### src/rtl/product_block_reader_if.sv
// Block-read handshake between the multiplier's product memory and its reader.
// master = the reader that requests and absorbs the beats; slave = the producer.
interface product_block_reader_if;
  logic        EN_blockRead;
  logic        VALID_memVal;
  logic [15:0] memVal_data;

  modport master (output EN_blockRead, input VALID_memVal, input memVal_data);
  modport slave  (input EN_blockRead, output VALID_memVal, output memVal_data);
endinterface

### src/rtl/product_block_reader.sv
// Drains one block from the multiplier on request and reduces it to
// sum/max/min/count, flagging timeout, short-block and overrun conditions.
module product_block_reader #(
  parameter  int BLOCK_LEN = 64,
  parameter  int TIMEOUT   = 16,
  localparam int LW        = $clog2(BLOCK_LEN)
) (
  input  logic                   clk,
  input  logic                   rst,
  input  logic                   start,
  product_block_reader_if.master mem,
  output logic                   busy,
  output logic                   done,
  output logic [16+LW-1:0]       sum,
  output logic [15:0]            max_val,
  output logic [15:0]            min_val,
  output logic [LW:0]            beat_cnt,
  output logic                   short_block,
  output logic                   timeout_err,
  output logic                   overrun_err
);

  localparam int SW = 16 + LW;
  localparam int CW = LW + 1;
  localparam int WW = $clog2(TIMEOUT) + 1;
  localparam logic [WW-1:0] WAIT_LAST = WW'(TIMEOUT - 1);
  localparam logic [CW-1:0] BEAT_LAST = CW'(BLOCK_LEN - 1);
  localparam logic [CW-1:0] BEAT_FULL = CW'(BLOCK_LEN);

  typedef enum logic [1:0] {IDLE, REQ, RECV, DONE} state_t;

  state_t          state, state_next;
  logic [WW-1:0]   wait_cnt;
  logic            en_q;
  logic            clear, accept, set_timeout, set_short, set_overrun;

  assign mem.EN_blockRead = en_q;

  always_comb begin
    // NOTE: every comb output gets a default first so no path leaves it unassigned (no latches).
    state_next  = state;
    clear       = 1'b0;
    accept      = 1'b0;
    set_timeout = 1'b0;
    set_short   = 1'b0;
    set_overrun = 1'b0;
    unique case (state)
      IDLE: begin
        if (start) begin
          state_next = REQ;
          clear      = 1'b1;
        end
        set_overrun = mem.VALID_memVal;
      end
      REQ: begin
        if (mem.VALID_memVal) begin
          accept     = 1'b1;
          state_next = RECV;
        end else if (wait_cnt == WAIT_LAST) begin
          set_timeout = 1'b1;
          state_next  = DONE;
        end
      end
      RECV: begin
        if (mem.VALID_memVal) begin
          accept = 1'b1;
          if (beat_cnt == BEAT_LAST) state_next = DONE;
        end else begin
          // A single bubble ends the block; the producer must burst back-to-back.
          state_next = DONE;
          set_short  = (beat_cnt < BEAT_FULL);
        end
      end
      DONE: begin
        state_next  = IDLE;
        set_overrun = mem.VALID_memVal;
      end
      default: state_next = IDLE;
    endcase
  end

  // NOTE: sequential state uses non-blocking assignments so all registers update from pre-edge values.
  always_ff @(posedge clk) begin
    if (rst) begin
      state       <= IDLE;
      wait_cnt    <= '0;
      en_q        <= 1'b0;
      busy        <= 1'b0;
      done        <= 1'b0;
      sum         <= '0;
      max_val     <= '0;
      min_val     <= '0;
      beat_cnt    <= '0;
      short_block <= 1'b0;
      timeout_err <= 1'b0;
      overrun_err <= 1'b0;
    end else begin
      state <= state_next;
      en_q  <= (state_next == REQ);
      busy  <= (state_next == REQ) || (state_next == RECV);
      done  <= (state_next == DONE);

      if (state == REQ) wait_cnt <= wait_cnt + WW'(1);

      if (clear) begin
        wait_cnt    <= '0;
        sum         <= '0;
        beat_cnt    <= '0;
        max_val     <= '0;
        min_val     <= 16'hFFFF;
        short_block <= 1'b0;
        timeout_err <= 1'b0;
        overrun_err <= 1'b0;
      end

      if (accept) begin
        sum      <= sum + SW'(mem.memVal_data);
        beat_cnt <= beat_cnt + CW'(1);
        if (mem.memVal_data > max_val) max_val <= mem.memVal_data;
        if (mem.memVal_data < min_val) min_val <= mem.memVal_data;
      end

      if (set_timeout) timeout_err <= 1'b1;
      if (set_short)   short_block <= 1'b1;
      // Placed after the clear so a beat coinciding with an accepted start still flags.
      if (set_overrun) overrun_err <= 1'b1;
    end
  end

endmodule

### src/flat_wrapper.sv
// flat-port wrapper written by rule: the top's interface ports become plain ports
module product_block_reader_flat 
#(
  parameter  int BLOCK_LEN = 64,
  parameter  int TIMEOUT   = 16,
  localparam int LW        = $clog2(BLOCK_LEN)
)
  (clk, rst, start, busy, done, sum, max_val, min_val, beat_cnt, short_block, timeout_err, overrun_err, mem_EN_blockRead, mem_VALID_memVal, mem_memVal_data);
  product_block_reader_if mem_i ();
  input  logic clk;
  input  logic rst;
  input  logic start;
  output logic busy;
  output logic done;
  output logic [16+LW-1:0] sum;
  output logic [15:0] max_val;
  output logic [15:0] min_val;
  output logic [LW:0] beat_cnt;
  output logic short_block;
  output logic timeout_err;
  output logic overrun_err;
  output wire logic [$bits(mem_i.EN_blockRead)-1:0] mem_EN_blockRead;
  input wire logic [$bits(mem_i.VALID_memVal)-1:0] mem_VALID_memVal;
  input wire logic [$bits(mem_i.memVal_data)-1:0] mem_memVal_data;
  assign mem_EN_blockRead = mem_i.EN_blockRead;
  assign mem_i.VALID_memVal = mem_VALID_memVal;
  assign mem_i.memVal_data = mem_memVal_data;
  product_block_reader #(.BLOCK_LEN(BLOCK_LEN), .TIMEOUT(TIMEOUT)) u_core (.clk(clk), .rst(rst), .start(start), .mem(mem_i), .busy(busy), .done(done), .sum(sum), .max_val(max_val), .min_val(min_val), .beat_cnt(beat_cnt), .short_block(short_block), .timeout_err(timeout_err), .overrun_err(overrun_err));
endmodule
### config.mk
export PLATFORM = asap7
export DESIGN_NAME = product_block_reader_flat
export DESIGN_NICKNAME = d
export VERILOG_FILES = /design/src/rtl/product_block_reader_if.sv /design/src/rtl/product_block_reader.sv /design/src/flat_wrapper.sv
export SDC_FILE = /design/constraint.sdc
export NUM_CORES = 1
export LEC_CHECK = 0
export BUFFER_PORTS_ARGS = -buffer_cell BUFx4_ASAP7_75t_R
export CORE_UTILIZATION = 60
export CORNER = TC
export DETAILED_ROUTE_END_ITERATION = 7
export HOLD_SLACK_MARGIN = 2.0
export PLACE_DENSITY = 0.95
export SYNTH_ARGS = -nofsm -noshare
export SYNTH_HDL_FRONTEND = slang
export SYNTH_SLANG_ARGS = --single-unit
### constraint.sdc
# times in ps, capacitances in fF
create_clock -name clk -period 640 [get_ports clk]
set_input_delay 32 -clock clk [delete_from_list [all_inputs] [get_ports clk]]
set_output_delay 32 -clock clk [all_outputs]
set_load 0.5 [all_outputs]
Word-level counts from Yosys, hierarchy flattened
Cells that the tools add are included.
{ "totals": {"memories": 0, "output_inout_bits": 67, "ram_bits": 0, "elab_cells": 65, "ff_bits": 74, "mem_bits_ro": 0, "inputBits": 20, "latch_bits": 0} }
{ "op_classes": {"eq_ne": 8, "addsub": 3, "bitwise_logic": 0, "shift": 0, "n_lt_le_gt_ge": 3, "div": 0, "n_mux": 30, "reduce_logical": 9, "mul": 0} }
{ "ops": {"columns": ["cell", "n"], "rows": [
  ["$mux 16", 6],
  ["$mux 22", 2],
  ["$add 22x16->22", 1],
  ["$gt 16x16->1", 1],
  ["$lt 16x16->1", 1],
  ["$mux 1", 14],
  ["$mux 7", 2],
  ["$mux 2", 5],
  ["$eq 2x2->1 const B", 4],
  ["$pmux 2 s4", 1],
  ["$reduce_bool 2->1", 4],
  ["$add 7x1->7 const B", 1],
  ["$eq 7x6->1 const B", 1],
  ["$lt 7x7->1 const B", 1],
  ["$reduce_or 2->1", 3],
  ["$add 5x1->5 const B", 1],
  ["$eq 5x4->1 const B", 1],
  ["$eq 2x1->1 const B", 2],
  ["$logic_not 2->1", 1],
  ["$logic_or 1x1->1", 1]
]} }

Logic depth before layout (Yosys ltp)
Gate-level depths: netlist of the first run.
{ "depth": {"word_depth": 6, "mapped_depth": 11, "depth_no_buf": 11} }

Least setup slack after synthesis of the first run
Ideal clock, no wire load.
{ "synth_timing": {"path_kind": "flip-flop to flip-flop", "start": "register u_core.sum[0]", "end": "register u_core.sum[10]", "t_required_ps": 618.5, "setup_time_ps": 21.5, "path_stages_with_launch": 12, "synth_period_minus_slack_ps": 351.9, "setup_slack_ps": 288.1, "t_arrival_ps": 330.3, "path_cell_list": "DFFHQNx1 INVx1 AND2x2 FAx1 INVx1 MAJx2 MAJx2 AO21x1 AO211x2 XNOR2x2 OR3x1 AOI21x1"} }
{ "synth_between": {"elab_chain_cells": 2} }
{ "synth_rtl": {"columns": ["element", "line_no", "source"], "rows": [
  ["from (decl)", "product_block_reader.sv:14", "output logic [16+LW-1:0] sum,"],
  ["from (signal assigned)", "product_block_reader.sv:117", "sum <= sum + SW'(mem.memVal_data);"],
  ["$add 22x16->22", "product_block_reader.sv:117", null],
  ["$mux 22", "product_block_reader.sv:116", "if (accept) begin"]
]} }
Every way passes these cells.
A chain may end at the register's enable or synchronous reset.

Worst setup path after layout of the first run
{ "layout_timing": {"start": "register u_core.state[1]", "end": "register u_core.min_val[1]"} }
{ "layout_between": {"elab_chain_cells": 5, "word_cells_on_any_way": 9} }
{ "layout_rtl": {"columns": ["element", "line_no", "source"], "rows": [
  ["from (decl)", "product_block_reader.sv:32", "state_t state, state_next;"],
  ["from (signal assigned)", "product_block_reader.sv:98", "state <= state_next;"],
  ["$logic_not 2->1", "product_block_reader.sv:47", "unique case (state)"],
  ["$mux 1", "product_block_reader.sv:47", null],
  ["$mux 16", "product_block_reader.sv:105", "if (clear) begin"],
  ["$mux 16", "product_block_reader.sv:120", "if (mem.memVal_data < min_val) min_val <= mem.memVal_data;"],
  ["$mux 16 *", "product_block_reader.sv:116", null],
  ["to (signal assigned)", "product_block_reader.sv:120", null],
  ["to (decl)", "product_block_reader.sv:16", "output logic [15:0] min_val,"]
]} }
Mark *: on every way between the ends. The rest lies on a longest branch, timed or not.

==> impl_metrics.tcl, run 1 <==
set metrics [dict create \
    place_ws_ps 226.5 \
    layout_setup_ws_ps 221.3 \
    outcome "finished clean" \
    synth_cell_type_count 42 \
    dp_hpwl_um 1187 \
    required_ps 691 \
    pwr_density_cell_mw_per_mm2 3962 \
    whs_ps 13.59 \
    async_flop_share_pct 0 \
    start_util_pct 61.14 \
    route.vias.total 6046 \
    portBuffers 86 \
    drc 0 \
    cp_max_fo 16 \
    ys_seq_area_share_pct 28.66 \
    leakage_nw 79.72 \
    rsz0062_at_grt "false" \
    maxCapViolations 0 \
    worstSetupPathType "register to register" \
    r2r_end "u_core.min_val[1]" \
    layoutNonFillerInstCount 773 \
    vias_per_cell 7.821 \
    r2r_start "u_core.state[1]" \
    yosysTopAreaCell "DFFHQNx1" \
    core_um2 123.1 \
    fin_nets 710 \
    first_pass_iters 4 \
    critPathLaunchType "register" \
    endpoint "u_core.min_val[1]" \
    synth_ff_type "DFFHQNx1" \
    avgSynthCellArea_um2 0.1205 \
    cts.htree.levels 3 \
    cts_buffers 9 \
    setup_viol 0 \
    finalCriticalPeriod_ps 418.7 \
    crit_path_end_kind "register" \
    grt_max_degree 40 \
    cts-root-buf "BUFx4" \
    clockBufferDepth 2 \
    die_h_um 13.20 \
    ir_drop_mv 2.778 \
    synthCells 625 \
    skew_ps 4.304 \
    hold_buffers 0 \
    synth_top_area_share_pct 28.66 \
    ys_top_cells_by_count "INVx1 (91), DFFHQNx1 (74), OR3x1 (65), AND2x2 (40), OA211x2 (34)" \
    yosys-top-cells-area "DFFHQNx1 (29%), OR3x1 (7.6%), XNOR2x2 (5.3%)" \
    grt_pass1_vias 5714 \
    clk_pin_slew_worst_paths_ps 22 \
    timing.slew.headroom_pct 15.35 \
    drive_gt1_share_pct 39.80 \
    cts.sinks 74 \
    startpoint "u_core.state[1]" \
    area_growth_pct 12.82 \
    fin_tns_setup_ps 0 \
    dpl.cell_count 760 \
    syn-cell-area_um2 75.29 \
    antennaDiodeCount 0 \
    min_period_over_period_pct 65.42 \
    cts-resized-gates 0 \
    r2r_slack_ps 221 \
    grt_pass1_wl_um 2610 \
    grt_overflow 0 \
    grt_use_total_pct 11.30 \
    max_freq_ghz 2.388 \
    num_io_pins 87 \
    wl_um 1605 \
    die_w_um 13.20 \
    worst_pin_slew_ps 270.9 \
    synthMostInstantiatedCell "INVx1" \
    ys_seq_elements 74 \
    wl_per_cell_um 2.076 \
    reg2reg_depth 9 \
    hp-class "input port to register" \
    slew_viol_final 0 \
    globalplace.congestion 0.6073 \
    initialDrtViolationCount 138 \
    clock_latency_ps 64 \
    arrival_ps 470 \
    rows 41 \
    ant_nets 0 \
    yosysWarnings 1 \
    cts_setup_buffers 0 \
    cts_tree "built" \
    synth.net_count 646 \
    hold_viol 0 \
    die_area_um2 174.3 \
]
## stage by stage
stage                     util (%)  total power [W]  area (um2)
final                        68.98        0.0003365       84.94
after CTS                    68.98        0.0003354       84.94
after global routing         68.98        0.0003445       84.94
after global placement       67.93        0.0002597       83.65
after detailed placement     67.93        0.0002617       83.65
after floorplan                  -        0.0002397       75.29
## worst min path at each step
stage | from | end | cells past startpoint
3_5_place_dp | u_core.sum[21] | u_core.sum[21] | 1
4_1_cts | mem_memVal_data[8] | u_core.min_val[8] | 2
3_3_place_gp | u_core.sum[21] | u_core.sum[21] | 1
2_1_floorplan | mem_memVal_data[0] | u_core.min_val[0] | 1
5_1_grt | mem_memVal_data[0] | u_core.min_val[0] | 2
6_report | mem_memVal_data[8] | u_core.min_val[8] | 2
## sequential cells by signal, indices dropped and copies added (netlist names)
| name | count |
|---|---|
| u_core.sum | 22 |
| u_core.short_block | 1 |
| u_core.beat_cnt | 7 |
| u_core.overrun_err | 1 |
| u_core.busy | 1 |
| u_core.done | 1 |
| u_core.wait_cnt | 5 |
| u_core.min_val | 16 |
| u_core.max_val | 16 |
| u_core.mem.EN_blockRead | 1 |
| u_core.state | 2 |
| u_core.timeout_err | 1 |
## cell families after synthesis
| kind of cell | synth area share [%] |
|---|---|
| fa+ha+maj | 1.840 |
| buf+inv | 9.450 |
| simple gates | 26.67 |
| xor+xnor | 8.308 |
| compound gates | 25.08 |
| flops | 28.66 |
## area by class of cell
cell class	instances	area (um2)
Multi-Input combinational cell	422	46.60
Fill cell	614	38.20
Sequential cell	74	21.58
Timing Repair Buffer	87	8.865
Inverter	95	4.214
Tap cell	82	2.391
Clock buffer	13	1.298
## power breakdown
| part | internal [W] | switching [W] | total (W) |
|---|---|---|---|
| Combinational | 0.0000535 | 0.0000477 | 0.000101 |
| Sequential | 0.000148 | 0.00000807 | 0.000156 |
| Clock | 0.0000341 | 0.0000454 | 0.0000795 |
| Total | 0.000235 | 0.000101 | 0.000337 |
## cell usage in the layout (no fill, tap or decap), drive strengths merged, types with 8 or more instances in the layout
cell type / instances
BUF: 100
INV: 95
DFFHQN: 74
OR3: 65
AND2: 40
OA211: 34
NAND2: 33
AO21: 31
AND3: 30
XNOR2: 25
OA21: 18
AOI21: 16
NOR2: 16
AO221: 15
XOR2: 14
OR2: 13
AO22: 11
MAJ: 9
AO32: 8
## layer usage
metal | up-vias | routed length, um | GRT usage, % | share of wire (%)
M3 | 436 | 842 | 24.87 | 52
M5 | 0 | 42 | 2.741 | 2.6
M1 | 2286 | - | - | -
M6 | 0 | 0 | 0 | 0
M2 | 3257 | 533 | 23.02 | 33
M4 | 67 | 187 | 4.136 | 12
M7 | - | 0 | 0 | 0
## critical path, stage by stage, from the launching register on
cell,delay (ps)
DFFHQNx1,70
INVx1,20
AND2x2,26
INVx1,14
AO21x1,49
BUFx3,48
OR2x2,33
AOI211x1,75
OR3x1,37
OA211x2,27
Note: power is estimated with default switching activity, not from simulation.
==> inputs of run 2 (changes only) <==
--- a/config.mk
+++ b/config.mk
@@ -6,11 +6,11 @@
 export NUM_CORES = 1
 export LEC_CHECK = 0
 export BUFFER_PORTS_ARGS = -buffer_cell BUFx4_ASAP7_75t_R
-export CORE_UTILIZATION = 60
+export CORE_UTILIZATION = 53
 export CORNER = TC
 export DETAILED_ROUTE_END_ITERATION = 7
 export HOLD_SLACK_MARGIN = 2.0
-export PLACE_DENSITY = 0.95
+export PLACE_DENSITY = 0.89
 export SYNTH_ARGS = -nofsm -noshare
 export SYNTH_HDL_FRONTEND = slang
 export SYNTH_SLANG_ARGS = --single-unit
==> constraint.sdc (replaced) <==
# times in ps, capacitances in fF
create_clock -name clk -period 370 [get_ports clk]
set_input_delay 18.5 -clock clk [delete_from_list [all_inputs] [get_ports clk]]
set_output_delay 18.5 -clock clk [all_outputs]
set_load 0.5 [all_outputs]
==> run 2 against run 1 <==
Against the previous run: sequential share of layout area down 0.69 points; worst setup slack worse by 210 ps; via count up 1.3%; fmax up 16%; hold slack better by 2.3 ps; core utilization down 5.7 points; clock skew down 0.43 ps; routed wire length up 3.7%; sequential power up 72%; first-iteration DRC count down 15%; global-route usage down 0.75 points.
==> impl_metrics.tcl, run 2 (synthesized netlist as in run 1, its figures left out) <==
set metrics [dict create \
    cts.sinks 74 \
    required_ps 421 \
    wl_um 1664 \
    globalplace.congestion 0.5977 \
    maxCapViolations 0 \
    die_area_um2 193.7 \
    die_w_um 13.92 \
    rows 43 \
    hp-class "input port to register" \
    post-route-util_pct 63.31 \
    skew_ps 3.873 \
    clock_latency_ps 65 \
    dp_hpwl_um 1263 \
    pwr_density_cell_mw_per_mm2 6745 \
    antennaDiodeCount 0 \
    worst_pin_slew_ps 104.8 \
    reg.largest.list "u_core.sum (22), u_core.max_val (16), u_core.min_val (16)" \
    layout_common_cells "BUFx4 (95), INVx1 (91), DFFHQNx1 (74)" \
    portBuffers 86 \
    worstSetupPathType "register to register" \
    grt_use_m3_pct 21.70 \
    grt_util_m2_pct 23.14 \
    wl_per_cell_um 2.067 \
    grt_max_degree 38 \
    vias_per_cell 7.605 \
    timing.slew.headroom_pct 67.26 \
    grt_pass1_vias 5723 \
    route.vias.total 6122 \
    cts_buffers 9 \
    cts_tree "built" \
    grt_use_total_pct 10.55 \
    gr-usage-m4_pct 3.529 \
    slowest_delay_ps 59 \
    outcome "finished clean" \
    area_growth_pct 15.98 \
    rsz0062_at_grt "false" \
    layout_setup_ws_ps 8.867 \
    cts.htree.levels 3 \
    cp_max_fo 4 \
    busiest_layer "M2" \
    fin_nets 738 \
    fin_tns_setup_ps 0 \
    clk_pin_slew_worst_paths_ps 22 \
    ir_drop_mv 2.708 \
    nFillCells 706 \
    start_util_pct 54.59 \
    cts-root-buf "BUFx4" \
    top_register "u_core.sum" \
    first_pass_iters 4 \
    initialDrtViolationCount 117 \
    num_io_pins 87 \
    max_freq_ghz 2.769 \
    clockBufferDepth 2 \
    slew_viol_final 0 \
    crit_chain "INVx1, AND2x2, FAx1, INVx1, MAJx2, MAJx2, AO21x2, AO211x2, XNOR2x2, OR3x1, AOI21x1" \
    grt_pass1_wl_um 2662 \
    drc 0 \
    grt_overflow 0 \
    slowest_stage "DFFHQNx1" \
    place_ws_ps -2.234 \
    arrival_ps 412 \
    hold_viol 0 \
    finalCriticalPeriod_ps 361.1 \
    setup_viol 0 \
    critPathLaunchType "register" \
    core_um2 137.9 \
    drive_gt1_share_pct 42.28 \
    min_period_over_period_pct 97.60 \
    largest_reg_flops 22 \
    ant_nets 0 \
    mostFrequentLayoutCell "BUFx4" \
    leakage_nw 82.65 \
    crit_path_end_kind "register" \
    die_h_um 13.92 \
]
[run 2: cell types whose count changed in the layout (fill, tap and decap cells not counted), sizes merged]
cell,previous run,this run
BUF,100,128
[run 2: worst max-delay path, delay by kind of cell (launching register included)]
kind | cells | cell delay [ps]
adders and majority gates | 3 | 89
buffers and inverters | 2 | 33
xor gates and xnor gates | 1 | 30
AOI/OAI and AO/OA | 3 | 76
DFF | 1 | 59
and+or+nand+nor | 2 | 59
[run 2: final cells by class]
cell class	instances	area [um2]	share of cell area [%]
Clock buffer	13	1.298	1.486
Inverter	95	4.214	4.826
Multi-Input combinational cell	422	46.61	53.38
Sequential cell	74	21.58	24.71
Tap cell	86	2.508	2.872
Timing Repair Buffer	115	11.11	12.72
[run 2: per-stage QoR]
stage | hold slack (ps) | power [W] | cell area, um2 | std cells
6_report | 15.89 | 0.0005889 | 87.32 | 805
5_1_grt | 12.89 | 0.0006053 | 87.32 | 805
4_1_cts | 3.898 | 0.0005886 | 87.23 | 804
3_5_place_dp | 58.92 | 0.0004556 | 84.61 | 773
3_3_place_gp | 57.75 | 0.0004527 | 84.61 | 773
2_1_floorplan | 37.90 | 0.0004146 | 75.29 | 625
[run 2: where the power goes]
group / leakage, nW / switching (W) / total [W] / internal [W]
Clock: 1.48 / 0.0000796 / 0.000138 / 0.0000589
Sequential: 16.4 / 0.0000139 / 0.000269 / 0.000256
Combinational: 64.7 / 0.0000839 / 0.000181 / 0.0000971
Total: 82.6 / 0.000177 / 0.000589 / 0.000412
[run 2: layer usage]
metal | part of all wire (%) | routed length (um) | vias up
M1 | - | - | 2342
M2 | 36 | 596 | 3286
M3 | 50 | 828 | 432
M4 | 12 | 193 | 62
M5 | 2.7 | 45 | 0
M6 | 0 | 0 | 0
M7 | 0 | 0 | -
[run 2: what timing repair did]
| item | in CTS | in global routing |
|---|---|---|
| endpoints found under the setup margin | 2 | 2 |
| resized for setup | 0 | 1 |
| hold buffers | 17 | 1 |
| gates cloned | 0 | 0 |
| pin swaps | 0 | 0 |
| endpoints found under the hold margin | 19 | 1 |
| setup buffers | 1 | 0 |
[run 2: final timing paths]
check,start,endpoint,slack [ps],depth (start not counted)
worst max register to register,u_core.sum[0],u_core.sum[10],9,11
worst min register to register,u_core.sum[21],u_core.sum[21],58,1
worst min-delay path,mem_memVal_data[8],u_core.min_val[8],16,3
worst max-delay path,u_core.sum[0],u_core.sum[10],9,11
==> inputs of run 3 (changes only) <==
--- a/config.mk
+++ b/config.mk
@@ -5,12 +5,14 @@
 export SDC_FILE = /design/constraint.sdc
 export NUM_CORES = 1
 export LEC_CHECK = 0
+export ABC_AREA = 1
 export BUFFER_PORTS_ARGS = -buffer_cell BUFx4_ASAP7_75t_R
-export CORE_UTILIZATION = 53
+export CORE_MARGIN = 1.2
+export CORE_UTILIZATION = 54
 export CORNER = TC
 export DETAILED_ROUTE_END_ITERATION = 7
 export HOLD_SLACK_MARGIN = 2.0
-export PLACE_DENSITY = 0.89
+export PLACE_DENSITY = 0.9
 export SYNTH_ARGS = -nofsm -noshare
 export SYNTH_HDL_FRONTEND = slang
 export SYNTH_SLANG_ARGS = --single-unit
==> run 3 against run 2 <==
Against the previous run: power is 22% higher; clock power is 70% higher; global-route usage is 1.4 points lower; die area is 18% higher; clock skew is 0.19 ps higher; final cell count is 17% higher; fmax is 1.6% higher; sequential power hardly changed; critical path depth is 1 lower; first-iteration DRC count is 23% lower; critical path type unchanged; critical endpoint is now u_core.max_val[8]; largest cell class unchanged.
==> impl_metrics.tcl, run 3 <==
set metrics [dict create \
    vias_per_cell 6.677 \
    min_period_over_period_pct 96.09 \
    slowest_stage "OAI21x1" \
    initialDrtViolationCount 90 \
    gr-usage-m4_pct 2.836 \
    yosysWarnings 1 \
    cts.htree.levels 3 \
    crit_path_end_kind "register" \
    yosysTopAreaCell "DFFHQNx1" \
    crit_chain "XOR2x2, NAND2x2, INVx2, NAND2x1, NOR2x1, OAI21x1, INVx2, OAI21x1, OAI21x1, NOR2x2" \
    rows 46 \
    grt_pass1_vias 5918 \
    slowest_delay_ps 102 \
    ant_nets 0 \
    top_register "u_core.sum" \
    yosys-top-cells-area "DFFHQNx1 (25%), NAND2x1 (10%), OAI21x1 (7.4%)" \
    route.vias.total 6296 \
    grt_overflow 0 \
    synth_compound_area_share_pct 24.53 \
    synth-xor-area-share_pct 4.252 \
    wl_um 1664 \
    busiest_layer "M2" \
    synthCells 759 \
    grt_use_m3_pct 18.74 \
    start_util_pct 55.70 \
    grt_max_degree 29 \
    grt_pass1_wl_um 2725 \
    clk_pin_slew_worst_paths_ps 25 \
    synth_simple_gate_area_share_pct 31.61 \
    ir_drop_mv 2.465 \
    cts_buffers 9 \
    clock_latency_ps 66 \
    grt_util_m2_pct 20.46 \
    grt_use_total_pct 9.134 \
    synth_top_area_share_pct 24.58 \
    die_h_um 15.15 \
    synth_comb_area_leader "simple AND/OR/NAND/NOR gates" \
    portBuffers 86 \
    setup_viol 0 \
    layout_common_cells "INVx1 (121), NAND2x1 (100), BUFx4 (95)" \
    timing.slew.headroom_pct 29.10 \
    avgSynthCellArea_um2 0.1157 \
    synth.net_count 780 \
    synth_ff_type "DFFHQNx1" \
    swShare_pct 32.27 \
    die_w_um 15.15 \
    arrival_ps 409 \
    combPwrFrac_pct 29.9 \
    pwr_density_cell_mw_per_mm2 7221 \
    cts-root-buf "BUFx4" \
    required_ps 423 \
    cts_tree "built" \
    clockBufferDepth 2 \
    postLayoutCellArea_um2 99.45 \
    leakage_nw 91.53 \
    intPower_w 0.0004863 \
    synthMostInstantiatedCell "INVx1" \
    cp_max_fo 16 \
    critPathLaunchType "register" \
    core_um2 157.6 \
    area_growth_pct 13.29 \
    num_io_pins 87 \
    nFillCells 823 \
    synth_adder_area_share_pct 1.445 \
    cp_top_family "compound AO/OA/AOI/OAI gates" \
    syn-cell-area_um2 87.79 \
    r2r_slack_ps 14 \
    ys_seq_area_share_pct 24.58 \
    power_switching_w 0.0002317 \
    worstSetupPathType "register to register" \
    ys_seq_elements 74 \
    synth_cell_type_count 40 \
    placed_cell_area_um2 95.37 \
    drive_gt1_share_pct 32.31 \
    cts.sinks 74 \
    reg.largest.list "u_core.sum (22), u_core.max_val (16), u_core.min_val (16)" \
    drc 0 \
    slew_viol_final 0 \
    cts-resized-gates 0 \
    worst_pin_slew_ps 226.9 \
    crit_top_cell "OAI21x1" \
    antennaDiodeCount 0 \
    critPathBufInv 2 \
    hold_viol 0 \
    wl_per_cell_um 1.765 \
    fin_tns_setup_ps 0 \
    fin_nets 867 \
    mostFrequentLayoutCell "INVx1" \
    hp-class "input port to register" \
    rsz0062_at_grt "false" \
    die_area_um2 229.5 \
    skew_ps 4.061 \
    largest_reg_flops 22 \
    maxCapViolations 0 \
    first_pass_iters 3 \
    ys_top_cells_by_count "INVx1 (123), NAND2x1 (100), DFFHQNx1 (74), NOR2x1 (71), OAI21x1 (56)" \
    async_flop_share_pct 0 \
    finalCriticalPeriod_ps 355.5 \
    pwr-share-seq_pct 37.4 \
    p_clk_share_pct 32.7 \
    outcome "finished clean" \
    dp_hpwl_um 1294 \
    max_freq_ghz 2.813 \
    globalplace.congestion 0.5516 \
]
[run 3: cell types whose count changed after synthesis, moves of 28 or more]
cell / before / now
INVx1: 91 / 123
NAND2x1: 22 / 100
OAI21x1: 6 / 56
NOR2x1: 16 / 71
OR3x1: 65 / 3
AOI21x1: 16 / 50
OA211x2: 34 / 6
[run 3: final timing paths]
| check | depth (start not counted) | start | endpoint |
|---|---|---|---|
| hold reg to reg | 2 | u_core.overrun_err | u_core.overrun_err |
| setup reg to reg | 10 | u_core.max_val[6] | u_core.max_val[8] |
| hold / removal | 4 | mem_memVal_data[14] | u_core.min_val[14] |
| setup / recovery | 10 | u_core.max_val[6] | u_core.max_val[8] |
[run 3: logic make-up (layout without fill, tap and decap cells)]
kind of cell    Yosys count  after routing
flops                    74             74
simple gates            282            282
compound gates          186            186
xor+xnor                 23             23
fa+ha+maj                 9              9
buf+inv                 185            277
[run 3: metal layers]
layer	routed length (um)	part of all wire (%)
M6	0	0
M5	43	2.6
M2	634	38
M4	153	9.2
M7	0	0
M3	833	50
[run 3: cell type report]
type                       instances  area [um2]  share of cell area [%]
timing repair buffer             115       11.27                   11.33
tap                               92       2.683                   2.698
clock buffer                      14       2.508                   2.522
multi-input combinational        500       54.28                   54.58
inverter                         146       6.940                   6.978
clock inverter                     2      0.1895                  0.1906
sequential                        74       21.58                   21.70
[run 3: repair_timing]
item	in CTS	in global routing
hold buffers	18	1
hold endpoints to repair	49	1
setup buffers	0	0
[run 3: power by group through the flow]
stage | Combinational [W] | Clock, W | Sequential [W]
CTS | 0.000215 | 0.000236 | 0.000269
detailed placement | 0.000211 | 0 | 0.000279
global placement | 0.000210 | 0 | 0.000278
finish | 0.000215 | 0.000235 | 0.000269
floorplan | 0.000179 | 0 | 0.000278
global route | 0.000225 | 0.000243 | 0.000270
[run 3: stage by stage]
stage	setup WS, ps	std cells	util (%)	hold slack, ps	total power, W
2_1_floorplan	37.90	759	-	28.91	0.0004570
3_3_place_gp	20.43	908	60.51	60.54	0.0004882
3_5_place_dp	15.86	908	60.51	60.88	0.0004901
4_1_cts	15.89	942	63.05	2.556	0.0007198
5_1_grt	1.332	943	63.10	2.741	0.0007381
6_report	14.48	943	63.10	6.592	0.0007182
[run 3: worst min-delay path: stages]
cell and delay (ps):
BUFx2 15, BUFx4 30, NOR2x2 13, NOR2x2 10
